## src/rtl/match_game.sv

```systemverilog
// Two-counter reaction game: up/down counters sweep MIN_VAL..MAX_VAL in opposite
// directions and a Stop rising edge freezes them to score a match over ROUNDS rounds.
module match_game #(
  parameter int WIDTH    = 3,
  parameter int MIN_VAL  = 1,
  parameter int MAX_VAL  = 5,
  parameter int TICK_DIV = 1,
  parameter int HOLD_CYC = 4,
  parameter int ROUNDS   = 4
) (
  input  logic                         Clock,
  input  logic                         Reset_n,
  input  logic                         Start,
  input  logic                         Stop,
  output logic [WIDTH-1:0]             UpCount,
  output logic [WIDTH-1:0]             DownCount,
  output logic                         CntEn,
  output logic                         Win,
  output logic                         Lose,
  output logic [$clog2(ROUNDS+1)-1:0]  Score,
  output logic [$clog2(ROUNDS+1)-1:0]  Round,
  output logic                         Done,
  output logic [1:0]                   State
);

  localparam int CW = $clog2(ROUNDS + 1);
  localparam int PW = (TICK_DIV > 1) ? $clog2(TICK_DIV) : 1;
  localparam int HW = (HOLD_CYC > 1) ? $clog2(HOLD_CYC) : 1;

  localparam logic [WIDTH-1:0] MINV     = WIDTH'(MIN_VAL);
  localparam logic [WIDTH-1:0] MAXV     = WIDTH'(MAX_VAL);
  localparam logic [PW-1:0]    PRE_TC   = PW'(TICK_DIV - 1);
  localparam logic [HW-1:0]    HOLD_TC  = HW'(HOLD_CYC - 1);
  localparam logic [CW-1:0]    RND_LAST = CW'(ROUNDS);

  typedef enum logic [1:0] {
    IDLE = 2'd0,
    RUN  = 2'd1,
    HOLD = 2'd2,
    DONE = 2'd3
  } state_e;

  state_e            state_q, state_d;
  logic [WIDTH-1:0]  up_q, up_d;
  logic [WIDTH-1:0]  dn_q, dn_d;
  logic [PW-1:0]     pre_q, pre_d;
  logic [HW-1:0]     hold_q, hold_d;
  logic [CW-1:0]     score_q, score_d;
  logic [CW-1:0]     round_q, round_d;
  logic              stop_q, stop_d;
  logic              cen_q, cen_d;
  logic              win_q, win_d;
  logic              lose_q, lose_d;
  logic              done_q, done_d;
  logic              stop_rise;

  assign stop_rise = Stop & ~stop_q;

  // Next-state and registered-output computation; Stop outranks a coincident tick.
  always_comb begin
    state_d = state_q;
    up_d    = up_q;
    dn_d    = dn_q;
    pre_d   = pre_q;
    hold_d  = hold_q;
    score_d = score_q;
    round_d = round_q;
    stop_d  = Stop;
    cen_d   = cen_q;
    win_d   = win_q;
    lose_d  = lose_q;
    done_d  = done_q;

    case (state_q)
      IDLE, DONE: begin
        if (Start) begin
          state_d = RUN;
          score_d = '0;
          round_d = '0;
          up_d    = MINV;
          dn_d    = MAXV;
          pre_d   = '0;
          cen_d   = 1'b1;
          done_d  = 1'b0;
        end else begin
          state_d = state_q;
        end
      end
      RUN: begin
        if (stop_rise) begin
          state_d = HOLD;
          cen_d   = 1'b0;
          hold_d  = '0;
          round_d = round_q + CW'(1);
          if (up_q == dn_q) begin
            win_d   = 1'b1;
            score_d = score_q + CW'(1);
          end else begin
            lose_d  = 1'b1;
          end
        end else if (pre_q == PRE_TC) begin
          pre_d = '0;
          up_d  = (up_q == MAXV) ? MINV : up_q + WIDTH'(1);
          dn_d  = (dn_q == MINV) ? MAXV : dn_q - WIDTH'(1);
        end else begin
          pre_d = pre_q + PW'(1);
        end
      end
      HOLD: begin
        // Leaving HOLD restarts the prescaler so the next step is a full TICK_DIV away.
        if (hold_q == HOLD_TC) begin
          win_d  = 1'b0;
          lose_d = 1'b0;
          pre_d  = '0;
          if (round_q == RND_LAST) begin
            state_d = DONE;
            done_d  = 1'b1;
          end else begin
            state_d = RUN;
            cen_d   = 1'b1;
          end
        end else begin
          hold_d = hold_q + HW'(1);
        end
      end
      default: begin
        state_d = IDLE;
      end
    endcase
  end

  // State and output registers with asynchronous active-low reset.
  always_ff @(posedge Clock or negedge Reset_n) begin
    if (!Reset_n) begin
      state_q <= IDLE;
      up_q    <= MINV;
      dn_q    <= MAXV;
      pre_q   <= '0;
      hold_q  <= '0;
      score_q <= '0;
      round_q <= '0;
      stop_q  <= 1'b0;
      cen_q   <= 1'b0;
      win_q   <= 1'b0;
      lose_q  <= 1'b0;
      done_q  <= 1'b0;
    end else begin
      state_q <= state_d;
      up_q    <= up_d;
      dn_q    <= dn_d;
      pre_q   <= pre_d;
      hold_q  <= hold_d;
      score_q <= score_d;
      round_q <= round_d;
      stop_q  <= stop_d;
      cen_q   <= cen_d;
      win_q   <= win_d;
      lose_q  <= lose_d;
      done_q  <= done_d;
    end
  end

  assign UpCount   = up_q;
  assign DownCount = dn_q;
  assign CntEn     = cen_q;
  assign Win       = win_q;
  assign Lose      = lose_q;
  assign Score     = score_q;
  assign Round     = round_q;
  assign Done      = done_q;
  assign State     = state_q;

endmodule
```

## config.mk

```make
export PLATFORM = asap7
export DESIGN_NAME = match_game
export DESIGN_NICKNAME = d
export VERILOG_FILES = /design/src/rtl/match_game.sv
export SDC_FILE = /design/constraint.sdc
export NUM_CORES = 1
export LEC_CHECK = 0
export ABC_AREA = 1
export BUFFER_PORTS_ARGS = -buffer_cell BUFx4_ASAP7_75t_R
export CAP_MARGIN = 15
export CORE_MARGIN = 1.2
export CORE_UTILIZATION = 33
export CORNER = BC
export CTS_BUF_LIST = BUFx8_ASAP7_75t_R BUFx16f_ASAP7_75t_R
export DETAILED_ROUTE_END_ITERATION = 8
export HOLD_SLACK_MARGIN = 8.0
export PLACE_DENSITY_LB_ADDON = 0.25
export SKIP_CTS_REPAIR_TIMING = 1
export SYNTH_ARGS = -nofsm -noshare
export SYNTH_HDL_FRONTEND = slang
export SYNTH_SLANG_ARGS = --single-unit
```

## constraint.sdc

```tcl
# times in ps, capacitances in fF
create_clock -name Clock -period 370 [get_ports Clock]
set_input_delay 0 -clock Clock [delete_from_list [all_inputs] [get_ports Clock]]
set_output_delay 0 -clock Clock [all_outputs]
set_load 10 [all_outputs]
```

## asap7_excerpts/config.mk

```make
# Some lines of asap7/config.mk
# A value set with ?= is a default, which the design's own settings replace.
export DONT_USE_CELLS          = *x1p*_ASAP7* *xp*_ASAP7*
export DONT_USE_CELLS          += SDF* ICG*
export MIN_ROUTING_LAYER       ?= M2
export MIN_CLK_ROUTING_LAYER   ?= M4
export MAX_ROUTING_LAYER       ?= M7
```

## asap7_excerpts/tech.lef

```lef
# Some lines of asap7/lef/asap7_tech_1x_201209.lef
LAYER M2
  TYPE ROUTING ;
  DIRECTION HORIZONTAL ;
  WIDTH 0.018 ;
  PITCH 0.045 0.036 ;
END M2
LAYER M3
  TYPE ROUTING ;
  DIRECTION VERTICAL ;
  PITCH 0.036 ;
  WIDTH 0.018 ;
END M3
LAYER M4
  TYPE ROUTING ;
  DIRECTION HORIZONTAL ;
  PITCH 0.048 ;
  WIDTH 0.024 ;
END M4
LAYER M5
  TYPE ROUTING ;
  DIRECTION VERTICAL ;
  PITCH 0.048 ;
  WIDTH 0.024 ;
END M5
LAYER M6
  TYPE ROUTING ;
  DIRECTION HORIZONTAL ;
  PITCH 0.064 ;
  WIDTH 0.032 ;
END M6
LAYER M7
  TYPE ROUTING ;
  DIRECTION VERTICAL ;
  PITCH 0.064 ;
  WIDTH 0.032 ;
  TYPE ROUTING ;
  DIRECTION VERTICAL ;
END M7
# Some lines of asap7/lef/asap7sc7p5t_28_R_1x_220121a.lef
SITE asap7sc7p5t
  CLASS CORE ;
  SIZE 0.054 BY 0.270 ;
END asap7sc7p5t
```

## asap7_excerpts/setRC.tcl

```tcl
# Some lines of asap7/setRC.tcl
# Resistance in kohm and capacitance in fF, per um of wire. Final timing uses extracted values instead.
set_layer_rc -layer M2 -resistance 4.62311E-02 -capacitance 1.84542E-01
set_layer_rc -layer M3 -resistance 3.63251E-02 -capacitance 1.53955E-01
set_layer_rc -layer M4 -resistance 2.03083E-02 -capacitance 1.89434E-01
set_layer_rc -layer M5 -resistance 1.93005E-02 -capacitance 1.71593E-01
set_layer_rc -layer M6 -resistance 1.18619E-02 -capacitance 1.76146E-01
set_layer_rc -layer M7 -resistance 1.25311E-02 -capacitance 1.47030E-01
set_wire_rc -signal -resistance 3.23151E-02 -capacitance 1.73323E-01
set_wire_rc -clock -resistance 5.13971E-02 -capacitance 1.44549E-01
```

## asap7_excerpts/cells.lib

```liberty
/* Excerpt of the cell library that the flow read, with its values unchanged. It holds, for a
   selection of cell families, the type with the most instances after synthesis of the first run. It
   also covers part of the worst setup path after synthesis of the first run. Delay tables are given
   for some arcs of that path. Of an arc's conditions, only those that set its delay on the path are
   kept. Further tables are examples, with their first few index points only. All files have the
   units and conditions of the first. Everything else is left out. */
/* asap7/lib/NLDM/asap7sc7p5t_INVBUF_RVT_FF_nldm_220122.lib.gz */
library (asap7sc7p5t_INVBUF_RVT_FF_nldm_211120) {
  delay_model : table_lookup;
  capacitive_load_unit (1,ff);
  leakage_power_unit : "1pW";
  time_unit : "1ps";
  voltage_unit : "1V";
  nom_temperature : 0;
  nom_voltage : 0.77;
  operating_conditions (PVT_0P77V_0C) {
    process : 1;
    temperature : 0;
    voltage : 0.77;
  }
  cell (INVx1_ASAP7_75t_R) {
    area : 0.04374;
    leakage_power () {
      value : 32.6162;
    }
    pin (Y) {
      direction : output;
      function : "!A";
      max_capacitance : 46.08;
    }
    pin (A) {
      direction : input;
      capacitance : 0.683716;
      rise_capacitance : 0.683678;
      fall_capacitance : 0.683716;
    }
  }
}
/* asap7/lib/NLDM/asap7sc7p5t_OA_RVT_FF_nldm_211120.lib.gz */
library (asap7sc7p5t_OA_RVT_FF_nldm_211120) {
  lu_table_template (delay_template_7x7_x1) {
    variable_1 : input_net_transition;
    variable_2 : total_output_net_capacitance;
  }
  cell (OAI21x1_ASAP7_75t_R) {
    area : 0.11664;
    pin (Y) {
      direction : output;
      function : "(!A1 * !A2) + (!B)";
      max_capacitance : 46.08;
      timing () {
        related_pin : "B";
        timing_sense : negative_unate;
        timing_type : combinational;
        when : "(!A1 * A2)";
        cell_fall (delay_template_7x7_x1) {
          index_1 ("5, 10, 20, 40, 80, 160, 320");
          index_2 ("0.72, 1.44, 2.88, 5.76, 11.52, 23.04, 46.08");
          values ( \
            "6.41503, 7.94793, 10.8912, 16.7177, 28.2227, 51.147, 97.0031", \
            "7.78411, 9.36725, 12.2977, 18.1639, 29.6751, 52.5956, 98.4508", \
            "9.66994, 11.7389, 15.2334, 21.1872, 32.652, 55.5896, 101.466", \
            "12.1052, 14.8063, 19.3571, 26.8192, 38.8282, 61.7045, 107.501", \
            "15.1958, 18.5703, 24.6103, 34.2527, 49.8587, 74.4561, 119.809", \
            "19.0765, 23.6156, 31.3625, 44.044, 64.2325, 95.8091, 145.462", \
            "23.9002, 29.6323, 39.6863, 56.1053, 82.5741, 124.173, 187.561" \
          );
        }
      }
    }
    pin (A1) {
      direction : input;
      capacitance : 1.23921;
      rise_capacitance : 1.23921;
      fall_capacitance : 1.22492;
    }
    pin (A2) {
      direction : input;
      capacitance : 1.07892;
      rise_capacitance : 1.07761;
      fall_capacitance : 1.07892;
    }
    pin (B) {
      direction : input;
      capacitance : 1.37889;
      rise_capacitance : 1.37827;
      fall_capacitance : 1.37889;
    }
  }
}
/* asap7/lib/NLDM/asap7sc7p5t_SIMPLE_RVT_FF_nldm_211120.lib.gz */
library (asap7sc7p5t_SIMPLE_RVT_FF_nldm_250407) {
  lu_table_template (delay_template_7x7) {
    variable_1 : input_net_transition;
    variable_2 : total_output_net_capacitance;
  }
  power_lut_template (power_template_7x7) {
    variable_1 : input_transition_time;
    variable_2 : total_output_net_capacitance;
  }
  cell (NAND2x1_ASAP7_75t_R) {
    area : 0.08748;
    cell_leakage_power : 73.0228;
    leakage_power () {
      value : 73.0228;
    }
    pin (Y) {
      direction : output;
      function : "(!A) + (!B)";
      max_capacitance : 46.08;
      internal_power () {
        related_pin : "B";
        rise_power (power_template_7x7) {
          index_1 ("5, 10");
          index_2 ("0.72, 1.44, 2.88");
          values ( \
            "0.258992, 0.283162, 0.305277", \
            "0.236216, 0.257186, 0.281577" \
          );
        }
      }
    }
    pin (A) {
      direction : input;
      capacitance : 1.07898;
      rise_capacitance : 1.07898;
      fall_capacitance : 1.04531;
    }
    pin (B) {
      direction : input;
      capacitance : 1.08055;
      rise_capacitance : 1.07894;
      fall_capacitance : 1.08055;
    }
  }
  cell (NAND2x2_ASAP7_75t_R) {
    area : 0.1458;
    pin (Y) {
      direction : output;
      function : "(!A) + (!B)";
      max_capacitance : 92.16;
      timing () {
        related_pin : "A";
        timing_sense : negative_unate;
        timing_type : combinational;
        cell_rise (delay_template_7x7) {
          index_1 ("5, 10, 20, 40, 80, 160, 320");
          index_2 ("1.44, 2.88, 5.76, 11.52, 23.04, 46.08, 92.16");
          values ( \
            "7.70223, 9.71987, 13.6363, 21.3366, 36.6264, 67.135, 128.084", \
            "9.34862, 11.3785, 15.3199, 23.0438, 38.3531, 68.8662, 129.848", \
            "12.2252, 14.6549, 18.7669, 26.515, 41.8539, 72.3806, 133.367", \
            "16.3774, 19.5022, 24.8643, 33.517, 48.88, 79.4439, 140.475", \
            "22.4811, 26.5498, 33.5988, 44.9362, 62.9085, 93.5507, 154.657", \
            "31.7285, 37.1278, 46.3945, 61.2255, 84.9883, 121.485, 183.076", \
            "46.8582, 53.7978, 65.5195, 85.1937, 116.415, 164.683, 238.864" \
          );
        }
      }
    }
    pin (A) {
      direction : input;
      capacitance : 2.09909;
      rise_capacitance : 2.09909;
      fall_capacitance : 2.03619;
    }
    pin (B) {
      direction : input;
      capacitance : 2.22176;
      rise_capacitance : 2.21795;
      fall_capacitance : 2.22176;
    }
  }
}
/* asap7/lib/NLDM/asap7sc7p5t_SEQ_RVT_FF_nldm_220123.lib */
library (asap7sc7p5t_SEQ_RVT_FF_nldm_220123) {
  lu_table_template (delay_template_7x7) {
    variable_1 : input_net_transition;
    variable_2 : total_output_net_capacitance;
  }
  power_lut_template (passive_power_template_7x1) {
    variable_1 : input_transition_time;
  }
  cell (DFFASRHQNx1_ASAP7_75t_R) {
    area : 0.37908;
    leakage_power () {
      value : 190.671;
    }
    pin (QN) {
      direction : output;
      function : "IQN";
      max_capacitance : 46.08;
      timing () {
        related_pin : "CLK";
        timing_sense : non_unate;
        timing_type : rising_edge;
        cell_fall (delay_template_7x7) {
          index_1 ("5, 10, 20, 40, 80, 160, 320");
          index_2 ("0.72, 1.44, 2.88, 5.76, 11.52, 23.04, 46.08");
          values ( \
            "36.5224, 40.4407, 46.7566, 56.3899, 71.9257, 99.6584, 153.253", \
            "38.0546, 41.9779, 48.2945, 57.9249, 73.4601, 101.169, 154.744", \
            "40.8568, 44.7739, 51.0991, 60.73, 76.2625, 103.966, 157.508", \
            "45.0069, 48.9207, 55.2367, 64.8754, 80.4174, 108.155, 161.747", \
            "50.5199, 54.4289, 60.7485, 70.3828, 85.9414, 113.695, 167.257", \
            "57.7569, 61.6462, 67.9493, 77.5765, 93.1119, 120.851, 174.49", \
            "66.8251, 70.6945, 76.9778, 86.5942, 102.135, 129.85, 183.41" \
          );
        }
      }
    }
    pin (CLK) {
      direction : input;
      capacitance : 0.503152;
      rise_capacitance : 0.503152;
      fall_capacitance : 0.502958;
      internal_power () {
        when : "(!D * !RESETN * !SETN * !QN)";
        rise_power (passive_power_template_7x1) {
          index_1 ("5, 10");
          values ( \
            "0.3345, 0.32966" \
          );
        }
      }
    }
    pin (D) {
      direction : input;
      capacitance : 0.623429;
      rise_capacitance : 0.623429;
      fall_capacitance : 0.620511;
    }
    pin (RESETN) {
      direction : input;
      capacitance : 0.802909;
      rise_capacitance : 0.802909;
      fall_capacitance : 0.800303;
    }
    pin (SETN) {
      direction : input;
      capacitance : 1.16446;
      rise_capacitance : 1.16211;
      fall_capacitance : 1.16446;
    }
    ff (IQN,IQNN) {
      clear : "!SETN";
      clocked_on : "CLK";
      next_state : "!D";
      preset : "!RESETN";
    }
  }
}
```

* Word-level counts from Yosys, hierarchy flattened
Cells that the tools add are included.
Word-level totals: latch bits 0, output and inout port bits 18, memories 0, logic and storage cells 96, flip-flop bits (word level) 22, bits in writable memories 0, ROM bits 0
Cells by class: shift operators 0, equal/unequal tests 18, muxes and demuxes 43, reduce and logical (&&, ||, !) cells 15, order comparisons 0, divide/modulo/power cells 0, bitwise logic cells 2, multiply operators 0, add/sub/neg operators 6
Operators by type and width (count):
- two-way mux 3 bit | 12
- one-hot mux 3 bit (2 select lines) | 4
- AND reduction 4 bit | 6
- inequality test 2 bit, second input constant | 10
- two-way mux 1 bit | 14
- two-way mux 2 bit | 6
- AND reduction 3 bit | 4
- adder 3 x 1 -> 3 bit, second input constant | 3
- equality test 2 bit, second input constant | 3
- equality test 3 bit, second input constant | 2
- one-hot mux 1 bit (2 select lines) | 3
- one-hot mux 1 bit (3 select lines) | 2
- one-hot mux 2 bit (3 select lines) | 1
- nonzero test 2 bit | 3
- one-hot mux 2 bit (2 select lines) | 1
- equality test 3 x 1 -> 1 bit, second input constant | 1
- equality test 3 bit | 1
- subtractor 3 x 1 -> 3 bit, second input constant | 1
- adder 2 x 1 -> 2 bit, second input constant | 1
- equality test 2 x 1 -> 1 bit, second input constant | 1
- zero test 2 bit | 1
- OR reduction 2 bit | 1
- adder 1 bit, second input constant | 1
- bitwise AND 1 bit | 1
- inverter 1 bit | 1

* Logic depth before layout (Yosys ltp)
Gate-level depths: netlist of the first run.
depth after elaboration 5, depth in mapped cells 8, gate-level depth less buffers 7

* Worst setup path after synthesis of the first run
No wires, ideal clock.
kind reg-to-reg, start reg state_q[1] (netlist: State[1]), end reg round_q[0] (netlist: Round[0]), library setup time 14.8 ps, buffers on the path 0, arrival 183.6 ps, setup slack 171.6 ps, stages on the path, launching flop included 7, data required time 355.2 ps, cells stage by stage DFFASRHQNx1 > INVx5 > NOR2x2 > NAND2x2 > OAI21x1 > NAND2x1 > OA21x2
On the way: word-level cells in the longest chain between the ends 4
RTL lines:
- start: declaration | line 43 | state_e state_q, state_d;
- start signal: assignment | line 148 | state_q <= state_d;
- equality test 2 bit / zero test 2 bit (equally long branches) | line 74 | case (state_q)
- OR reduction 2 bit | line 74
- inequality test 2 bit (no source line) / nonzero test 2 bit (equally long branches)
- AND reduction 3 bit (no source line)
- end signal: assignment | line 154 | round_q <= round_d;
- end: declaration | line 49 | logic [CW-1:0] round_q, round_d;
Several ways; a longest one is shown, not always the timed one. A chain may end at the register's enable or synchronous reset.

* Final worst setup path of the first run
Ends and elaborated chain as after synthesis.

* Cells and area after synthesis of the first run, for the excerpt's cell types
Instances and area:
- NAND2x1 | count 25, total area 2.187 um^2
- INVx1 | count 23, total area 1.006 um^2
- DFFASRHQNx1 | count 21, total area 7.961 um^2
- OAI21x1 | count 16, total area 1.866 um^2
- NAND2x2 | count 2, total area 0.292 um^2
- other types (20) | count 65, total area 7.042 um^2
- all cells | count 152, total area 20.354 um^2

* Slew, load and delay along the worst setup path after synthesis of the first run
No wires, ideal clock.
Launch: kind reg-to-reg, launch clock arrival 0.0 ps
Arc by arc:
- DFFASRHQNx1 | arc CLK -> QN, edge in and out rise -> fall, slew at the input 0.0 ps, output load 7.42 fF, cell delay 59.3 ps, output arrival 59.3 ps
- INVx5 | arc A -> Y, edge in and out fall -> rise, slew at the input 48.1 ps, output load 14.98 fF, cell delay 23.1 ps, output arrival 82.4 ps
- NOR2x2 | arc B -> Y, edge in and out rise -> fall, slew at the input 29.3 ps, output load 6.21 fF, cell delay 18.4 ps, output arrival 100.8 ps
- NAND2x2 | arc A -> Y, edge in and out fall -> rise, slew at the input 22.2 ps, output load 4.41 fF, cell delay 17.5 ps, output arrival 118.2 ps
- OAI21x1 | arc B -> Y, edge in and out rise -> fall, slew at the input 21.1 ps, output load 8.77 fF, cell delay 27.5 ps, output arrival 145.8 ps
- NAND2x1 | arc B -> Y, edge in and out fall -> rise, slew at the input 44.1 ps, output load 1.84 fF, cell delay 19.3 ps, output arrival 165.0 ps
- OA21x2 | arc B -> Y, edge in and out rise -> rise, slew at the input 27.9 ps, output load 0.62 fF, cell delay 18.6 ps, output arrival 183.6 ps
At the end point: arrival 183.6 ps, data required time 355.2 ps, setup slack 171.6 ps

==> results of run 1 <==
==> worst min-delay path by stage <==
| stage | to | slack, ps |
|---|---|---|
| 2_1_floorplan | DownCount[0] | -26 |
| 3_3_place_gp | stop_q | 7 |
| 3_5_place_dp | stop_q | 7 |
| 4_1_cts | stop_q | -31 |
| 5_1_grt | Done | 14 |
| 6_report | Done | 11 |
==> metal layers <==
layer  wire length, um  vias to the layer above  part of all wire, %  global-route usage (%)
M7                   0                        -                    0                       0
M6                   0                        0                    0                       0
M5                   9                        0                  2.6                    1.36
M4                  24                       12                  6.9                    1.38
M3                 164                       44                   47                    8.93
M2                 150                      750                   43                    10.1
M1                   -                      547                    -                       -
==> final cells by class <==
type                            count  area, um2
Fill cell                         325       33.0
Timing Repair Buffer               29       2.73
Tap cell                           56       1.63
Multi-Input combinational cell     97       10.5
Clock inverter                      1     0.0583
Tie cell                           21      0.919
Sequential cell                    21       7.96
Inverter                           29       1.46
Clock buffer                        3      0.525
==> layout by cell type (no fill, tap or decap), drive strengths merged, types with 3 or more instances in the layout <==
| cell type | count |
|---|---|
| AO21 | 9 |
| AOI21 | 5 |
| BUF | 32 |
| DFFASRHQN | 21 |
| INV | 30 |
| NAND2 | 27 |
| NAND3 | 5 |
| NOR2 | 17 |
| OA21 | 4 |
| OAI21 | 16 |
| TIEHI | 21 |
| XNOR2 | 4 |
| XOR2 | 3 |
==> worst min-delay path, cell delays in order <==
cell     delay (ps)
BUFx2            10
BUFx4            17
INVx1            10
NOR2x2           12
OAI21x1           8
==> sequential cells by signal, summed over array words and instances (netlist names) <==
name,flops
Done,1
DownCount,3
Round,3
hold_q,2
Win,1
Score,3
Lose,1
stop_q,1
UpCount,3
State,2
CntEn,1
==> power by group <==
group	leakage (nW)	total (mW)	internal (mW)	switching, mW
Combinational	10.3	0.480	0.171	0.309
Clock	0.489	0.0674	0.0377	0.0297
Sequential	2.38	0.180	0.129	0.0516
==> kinds of logic (layout without fill, tap and decap cells) <==
| kind of cell | after synthesis | count (layout) |
|---|---|---|
| AO/OA/AOI/OAI | 36 | 36 |
| XOR/XNOR | 7 | 7 |
| buffers and inverters | 33 | 62 |
| flip-flops | 21 | 21 |
| other | 1 | 21 |
| AND/OR/NAND/NOR | 54 | 54 |
==> flow_summary.ini, run 1 <==
[clock_tree]
cts.reportedPaths.clkPinSlew_ps = 12
tritoncts.num_buffers = 3
ctsRootBufferMaster = BUFx8
max-clock-path-buffers = 2
htree_num_levels = 1
tritoncts = done
clk-insertion-delay-late_ps = 34
cts.sinks = 21

[logic_synthesis]
synth_seq_cells = 21
seq_area_frac_synth_pct = 39.1
postSynth.topFlopCell = DFFASRHQNx1
synth_xor_xnor_area_share_pct = 5.52
fraction_of_the_mapped_netlist_area_in_compound_gates_pct = 19.3
most_common_cell_in_the_netlist = NAND2x1
combinational_family_with_the_most_area_after_synthesis = simple AND/OR/NAND/NOR gates
post_synth_instance_area_um2 = 20.4
synth_adder_area_share_pct = 0
synth.yosys.warnings = 1
synthDominantAreaCellType = DFFASRHQNx1
synth.lib_cells_used.distinct = 25
synth_largest_type_area_fraction_pct = 39.1
synthesized_instance_count = 152
synth_top_cells_by_area = DFFASRHQNx1, NAND2x1, OAI21x1, NOR2x1, INVx1
synth_simple_gate_area_share_pct = 26.9
post_synth_most_frequent_cells = NAND2x1, INVx1, DFFASRHQNx1
avgSynthCellArea_um2 = 0.134
synth_async_sr_flop_share_pct = 100

[layout]
finalCoreUtilization_pct = 43.9
area.growth.synth_to_final_pct = 26.8
ant_diodes = 0
fin_cells = 257
final_cell_area_um2 = 25.8
layout.nets = 206
layout-drive-gt1-share_pct = 28.4

[worst_setup_path]
timing.critical_path.slowest_stage_cell = DFFASRHQNx1
cpLargestDelayFamily = flip-flops
worst-r2r-cell-count = 6
setup.worst_path.end_class = flop
crit_chain = INVx5, NOR2x2, NAND2x2, OAI21x1, NAND2x1, OA21x2
worstReg2RegStart = State[1]
critPathCapture = Round[0]
rr_endpoint = Round[0]
cp.arrival_ps = 222
crit_start = State[1]
cp_data_required_time_ps = 391
reg2reg_setup_slack_ps = 170
worst_path_largest_cell_delay_ps = 63
critical_path_cell_count = 6
critical_path_buf_inv_count = 1
worst_setup_path_class = flop to flop
setup.worst_path.start_class = flop
critical_path.max_fanout = 7

[drt]
dr.pass1.iters = 2
routed_via_density = 5.26
drt.antenna.violating_nets = 0
drt_wl_total_um = 348
drt-initial-drc-count = 60
routed_wire_length_per_instance_um = 1.35
num_vias = 1353
drc = 0

[timing]
maxSlewHeadroom_pct = 77.4
totalNegativeSetupSlack_ps = 0
max_freq_mhz = 4990
post-route-worst-setup-slack_ps = 170
timing_max_transition_violations_final = 0
final.setup_skew_ps = 1.57
setup_violators_final = 0
hold-worst-slack_ps = 11.2
hold_viol_final = 0
worst_slew_pin_slew_ps = 72.5
timing.final.crit_share_pct = 54.2
fin_crit_ps = 200
rsz0062_at_grt = false

[grt]
grt_pass1_vias = 1270
grt_pass1_wl_um = 595
maximum_number_of_pins_on_one_net_before_global_route_repair = 22
grt.total_usage_pct = 4.49
overflow = 0

[worst_hold_path]
hold_path.class = primary input to flop
min_from = Start
hold_path_depth = 5

[placed_design]
numPlacedInstances = 245
place_ws_ps = 171
gp_congestion = 0.508
dp_hpwl_um = 272
total_cell_area_at_the_placement_stage_um2 = 24.6
port-buffer-count = 21

[floorplan]
placeableCoreArea_um2 = 58.8
design.portCount = 22
initial_util_pct = 34.6
std_cell_rows = 28
die_w_um = 10.3
chipHeight_um = 10.3
die-area_um2 = 105

[power]
worst_supply_voltage_drop_on_vdd_uv = 5390
total_leakage_power_nw = 13.2
power_total_mw = 0.728
power_density_nw_per_um2 = 28200

[outcome]
result_of_the_run = finished, final reports clean

[job]
max_cap_violations = 0
No activity file was read; power rests on OpenSTA's default activity.
==> run 2: changes to the inputs <==
clock period = 170 ps   (was 370 ps; I/O delays follow)
==> run 2 against run 1 <==
Non-clock buffer count increased by 20. Flip-flop and latch count unchanged. Clock skew decreased by 0.17 ps. Wire length grew 3.2%. Hold slack better by 1.9 ps. Cell count is 7.8% higher. Power increased by 140%.
==> flow_summary.ini, run 2 (synthesized netlist as in run 1, its figures left out) <==
[clock_tree]
cts.reportedPaths.clkPinSlew_ps = 12
clk-insertion-delay-late_ps = 34
tritoncts = done
max-clock-path-buffers = 2
ctsRootBufferMaster = BUFx8
cts.sinks = 21
tritoncts.num_buffers = 3
htree_num_levels = 1

[placed_design]
gp_congestion = 0.510
numPlacedInstances = 257
dp_hpwl_um = 280
total_cell_area_at_the_placement_stage_um2 = 26.0
place_ws_ps = -3.54
port-buffer-count = 21

[power]
worst_supply_voltage_drop_on_vdd_uv = 11100
internal_power_mw = 0.861
comb_power_share_pct = 71.6
pwr-share-seq_pct = 20.2
switching_share_pct = 50.7
power_density_nw_per_um2 = 62600
power.share.clock_pct = 8.1
power_total_mw = 1.74
total_switching_power_mw = 0.884
total_leakage_power_nw = 15.2

[worst_setup_path]
setup.worst_path.end_class = flop
worst_setup_path_class = flop to flop
critical_path.max_fanout = 5
setup.worst_path.start_class = flop
cp_data_required_time_ps = 191
cp.arrival_ps = 187

[layout]
fill_cells = 321
layout-drive-gt1-share_pct = 34.8
area.growth.synth_to_final_pct = 36.9
fin_cells = 277
layout.area.seq_um2 = 7.96
area_used_by_multi_input_combinational_logic_um2 = 10.6
final_cell_area_um2 = 27.9
layout.cells.most_common_list = INVx1, NAND2x1, DFFASRHQNx1, TIEHIx1, BUFx4
ant_diodes = 0
layout.nets = 226

[timing]
totalNegativeSetupSlack_ps = 0
maxSlewHeadroom_pct = 76.0
post-route-worst-setup-slack_ps = 3.78
timing.final.crit_share_pct = 97.8
hold_viol_final = 0
worst_slew_pin_slew_ps = 76.6
final.setup_skew_ps = 1.40
setup_violators_final = 0
max_freq_mhz = 6020
fin_crit_ps = 166
timing_max_transition_violations_final = 0

[floorplan]
std_cell_rows = 28
design.portCount = 22
die_w_um = 10.3
placeableCoreArea_um2 = 58.8
die-area_um2 = 105
initial_util_pct = 34.6
chipHeight_um = 10.3

[drt]
drt-initial-drc-count = 15
routed_via_density = 5.09
drc = 0
drt.antenna.violating_nets = 0
routed-wl-m4_um = 23
wl_m3_um = 171
m2Wirelength_um = 150
routed_wire_length_per_instance_um = 1.30
drt_wl_total_um = 359
num_vias = 1409
dr.pass1.iters = 2

[grt]
overflow = 0
grt.total_usage_pct = 4.47
maximum_number_of_pins_on_one_net_before_global_route_repair = 22
grt_pass1_vias = 1275
grt_pass1_wl_um = 585

[job]
max_cap_violations = 0

[worst_hold_path]
hold_path.class = primary input to flop

[outcome]
result_of_the_run = finished, final reports clean
[run 2: area by class of cell]
class	instances	share of cell area, %
tie	21	3.30
clock buffer	3	1.88
sequential	21	28.6
inverter	29	5.34
clock inverter	1	0.157
multi-input combinational	97	38.0
tap	56	5.86
timing repair buffer	49	16.9
[run 2: final timing paths]
kind	startpoint	to	slack, ps	cells after the start
worst min register to register	Done	Done	39	1
worst min-delay path	Start	State[0]	13	5
min in group asynchronous	Reset_n	hold_q[1]	14	4
worst max register to register	State[1]	Score[2]	4	6
worst max-delay path	State[1]	Score[2]	4	6
max in group asynchronous	Reset_n	UpCount[0]	117	4
[run 2: power by group through the flow]
stage          clock (mW)  sequential [mW]  combinational, mW
6_report            0.142            0.353               1.25
5_1_grt             0.151            0.358               1.30
4_1_cts             0.146            0.362               1.18
3_5_place_dp            0            0.365               1.18
3_3_place_gp            0            0.365               1.18
2_1_floorplan           0            0.351              0.941
[run 2: per-layer routing]
layer	track usage [%]	share of wire [%]
M6	0	0
M7	0	0
M5	1.60	3.6
M2	10.4	42
M4	1.50	6.4
M3	8.38	48
[run 2: through the flow]
stage	util [%]	hold WS [ps]
2_1_floorplan	-	-25.8
5_1_grt	47.4	14.2
3_3_place_gp	44.1	7.06
6_report	47.4	13.1
4_1_cts	45.1	-30.2
3_5_place_dp	44.1	7.06
[run 2: worst max-delay path: stages (launching register included)]
cell	delay (ps)
DFFASRHQNx1	39
BUFx3	19
XOR2x2	26
OAI21x1	26
BUFx3	23
NAND3x1	9
NAND2x1	9
==> run 3: changes to the inputs <==
RECOVER_POWER = 100   (was default)
==> run 3 against run 2 <==
Die area did not move. Non-clock buffer count did not move. Clock-buffer cell count did not move. Setup slack barely moved. Wire length rose by 0.28%. Cell area fell by 1.2%. Largest power group unchanged.
==> flow_summary.ini, run 3 (synthesized netlist as in run 1, its figures left out) <==
[outcome]
result_of_the_run = finished, final reports clean

[floorplan]
initial_util_pct = 34.6
std_cell_rows = 28
chipHeight_um = 10.3
die_w_um = 10.3
die-area_um2 = 105
placeableCoreArea_um2 = 58.8
design.portCount = 22

[layout]
layout-drive-gt1-share_pct = 33.9
layout.nets = 226
fin_cells = 277
ant_diodes = 0
area_used_by_multi_input_combinational_logic_um2 = 10.6
layout.area.seq_um2 = 7.96
layout.cells.most_common_list = INVx1, NAND2x1, DFFASRHQNx1, TIEHIx1, BUFx2
final_common_cell = INVx1
area.growth.synth_to_final_pct = 35.2
fill_cells = 325

[placed_design]
port-buffer-count = 21
numPlacedInstances = 257
gp_congestion = 0.510
place_ws_ps = -3.54
dp_hpwl_um = 280

[timing]
totalNegativeSetupSlack_ps = 0
post-route-worst-setup-slack_ps = 3.78
worst_slew_pin_slew_ps = 76.8
hold-worst-slack_ps = 13.1
final.setup_skew_ps = 1.40
setup_violators_final = 0
timing_max_transition_violations_final = 0
maxSlewHeadroom_pct = 76.0
hold_viol_final = 0
fin_crit_ps = 166
max_freq_mhz = 6020
timing.final.crit_share_pct = 97.8

[power]
worst_supply_voltage_drop_on_vdd_uv = 11000
total_leakage_power_nw = 14.8
power_density_nw_per_um2 = 62400

[worst_setup_path]
worst_path_largest_cell_delay_ps = 39
critical_path.max_fanout = 5
critical_path_buf_inv_count = 2
setup.worst_path.end_class = flop
worst-r2r-cell-count = 6
timing.critical_path.slowest_stage_cell = DFFASRHQNx1
cp.arrival_ps = 187
timing.critical_path.mode_cell = BUFx3
crit_chain = BUFx3, XOR2x2, OAI21x1, BUFx3, NAND3x1, NAND2x1
setup.worst_path.start_class = flop
cp_data_required_time_ps = 191
worstReg2RegStart = State[1]
rr_endpoint = Score[2]
reg2reg_setup_slack_ps = 4
cpLargestDelayFamily = buffers and inverters
worst_setup_path_class = flop to flop

[clock_tree]
htree_num_levels = 1
max-clock-path-buffers = 2
cts.sinks = 21
tritoncts = done
clk-insertion-delay-late_ps = 34
cts.reportedPaths.clkPinSlew_ps = 12
ctsRootBufferMaster = BUFx8
tritoncts.num_buffers = 3

[grt]
grt_pass1_wl_um = 585
grt_pass1_vias = 1275
overflow = 0
grt.total_usage_pct = 4.47
maximum_number_of_pins_on_one_net_before_global_route_repair = 22

[worst_hold_path]
hold_path_depth = 5
hold_path.class = primary input to flop
holdPathEnd = State[0]
min_from = Start

[drt]
dr.pass1.iters = 2
routed_via_density = 5.09
routed_wire_length_per_instance_um = 1.30
drt_wl_total_um = 360
drt.antenna.violating_nets = 0
drc = 0
drt-initial-drc-count = 15
num_vias = 1411

[job]
max_cap_violations = 0
-- run 3: per-stage QoR --
step / cell area, um2 / power [mW] / util, %
detailed placement: 26.0 / 1.54 / 44.1
finish: 27.5 / 1.72 / 46.8
floorplan: 21.3 / 1.29 / -
CTS: 26.5 / 1.69 / 45.1
global placement: 26.0 / 1.54 / 44.1
global route: 27.5 / 1.78 / 46.8
-- run 3: power breakdown --
| part | total [mW] | switching, mW | internal [mW] |
|---|---|---|---|
| clock | 0.142 | 0.0605 | 0.0816 |
| combinational | 1.22 | 0.751 | 0.473 |
| sequential | 0.352 | 0.0713 | 0.280 |
-- run 3: worst max path at each step --
stage | startpoint | end | slack [ps] | depth (start not counted)
finish | State[1] | Score[2] | 4 | 6
global route | State[1] | Score[1] | -0.2 | 6
CTS | State[1] | Score[0] | -6 | 5
detailed placement | State[1] | Score[1] | -4 | 5
global placement | State[1] | Round[0] | -2 | 6
floorplan | State[1] | Round[0] | -28 | 6
-- run 3: layout make-up --
cell class                 instances  area share, %
clock buffer                       3           1.91
clock inverter                     1          0.159
inverter                          29           5.30
multi-input combinational         97           38.5
sequential                        21           28.9
tap                               56           5.93
tie                               21           3.34
timing repair buffer              49           16.0
-- run 3: worst reg2reg max path, stage by stage, from the launching register on --
cell	delay [ps]
DFFASRHQNx1	39
BUFx3	19
XOR2x2	26
OAI21x1	26
BUFx3	24
NAND3x1	9
NAND2x1	9
-- run 3: layer usage --
| metal | track usage (%) | vias to the layer above | routed length, um |
|---|---|---|---|
| M7 | 0 | - | 0 |
| M4 | 1.50 | 15 | 24 |
| M3 | 8.38 | 44 | 173 |
| M6 | 0 | 0 | 0 |
| M1 | - | 587 | - |
| M2 | 10.4 | 765 | 150 |
| M5 | 1.60 | 0 | 12 |
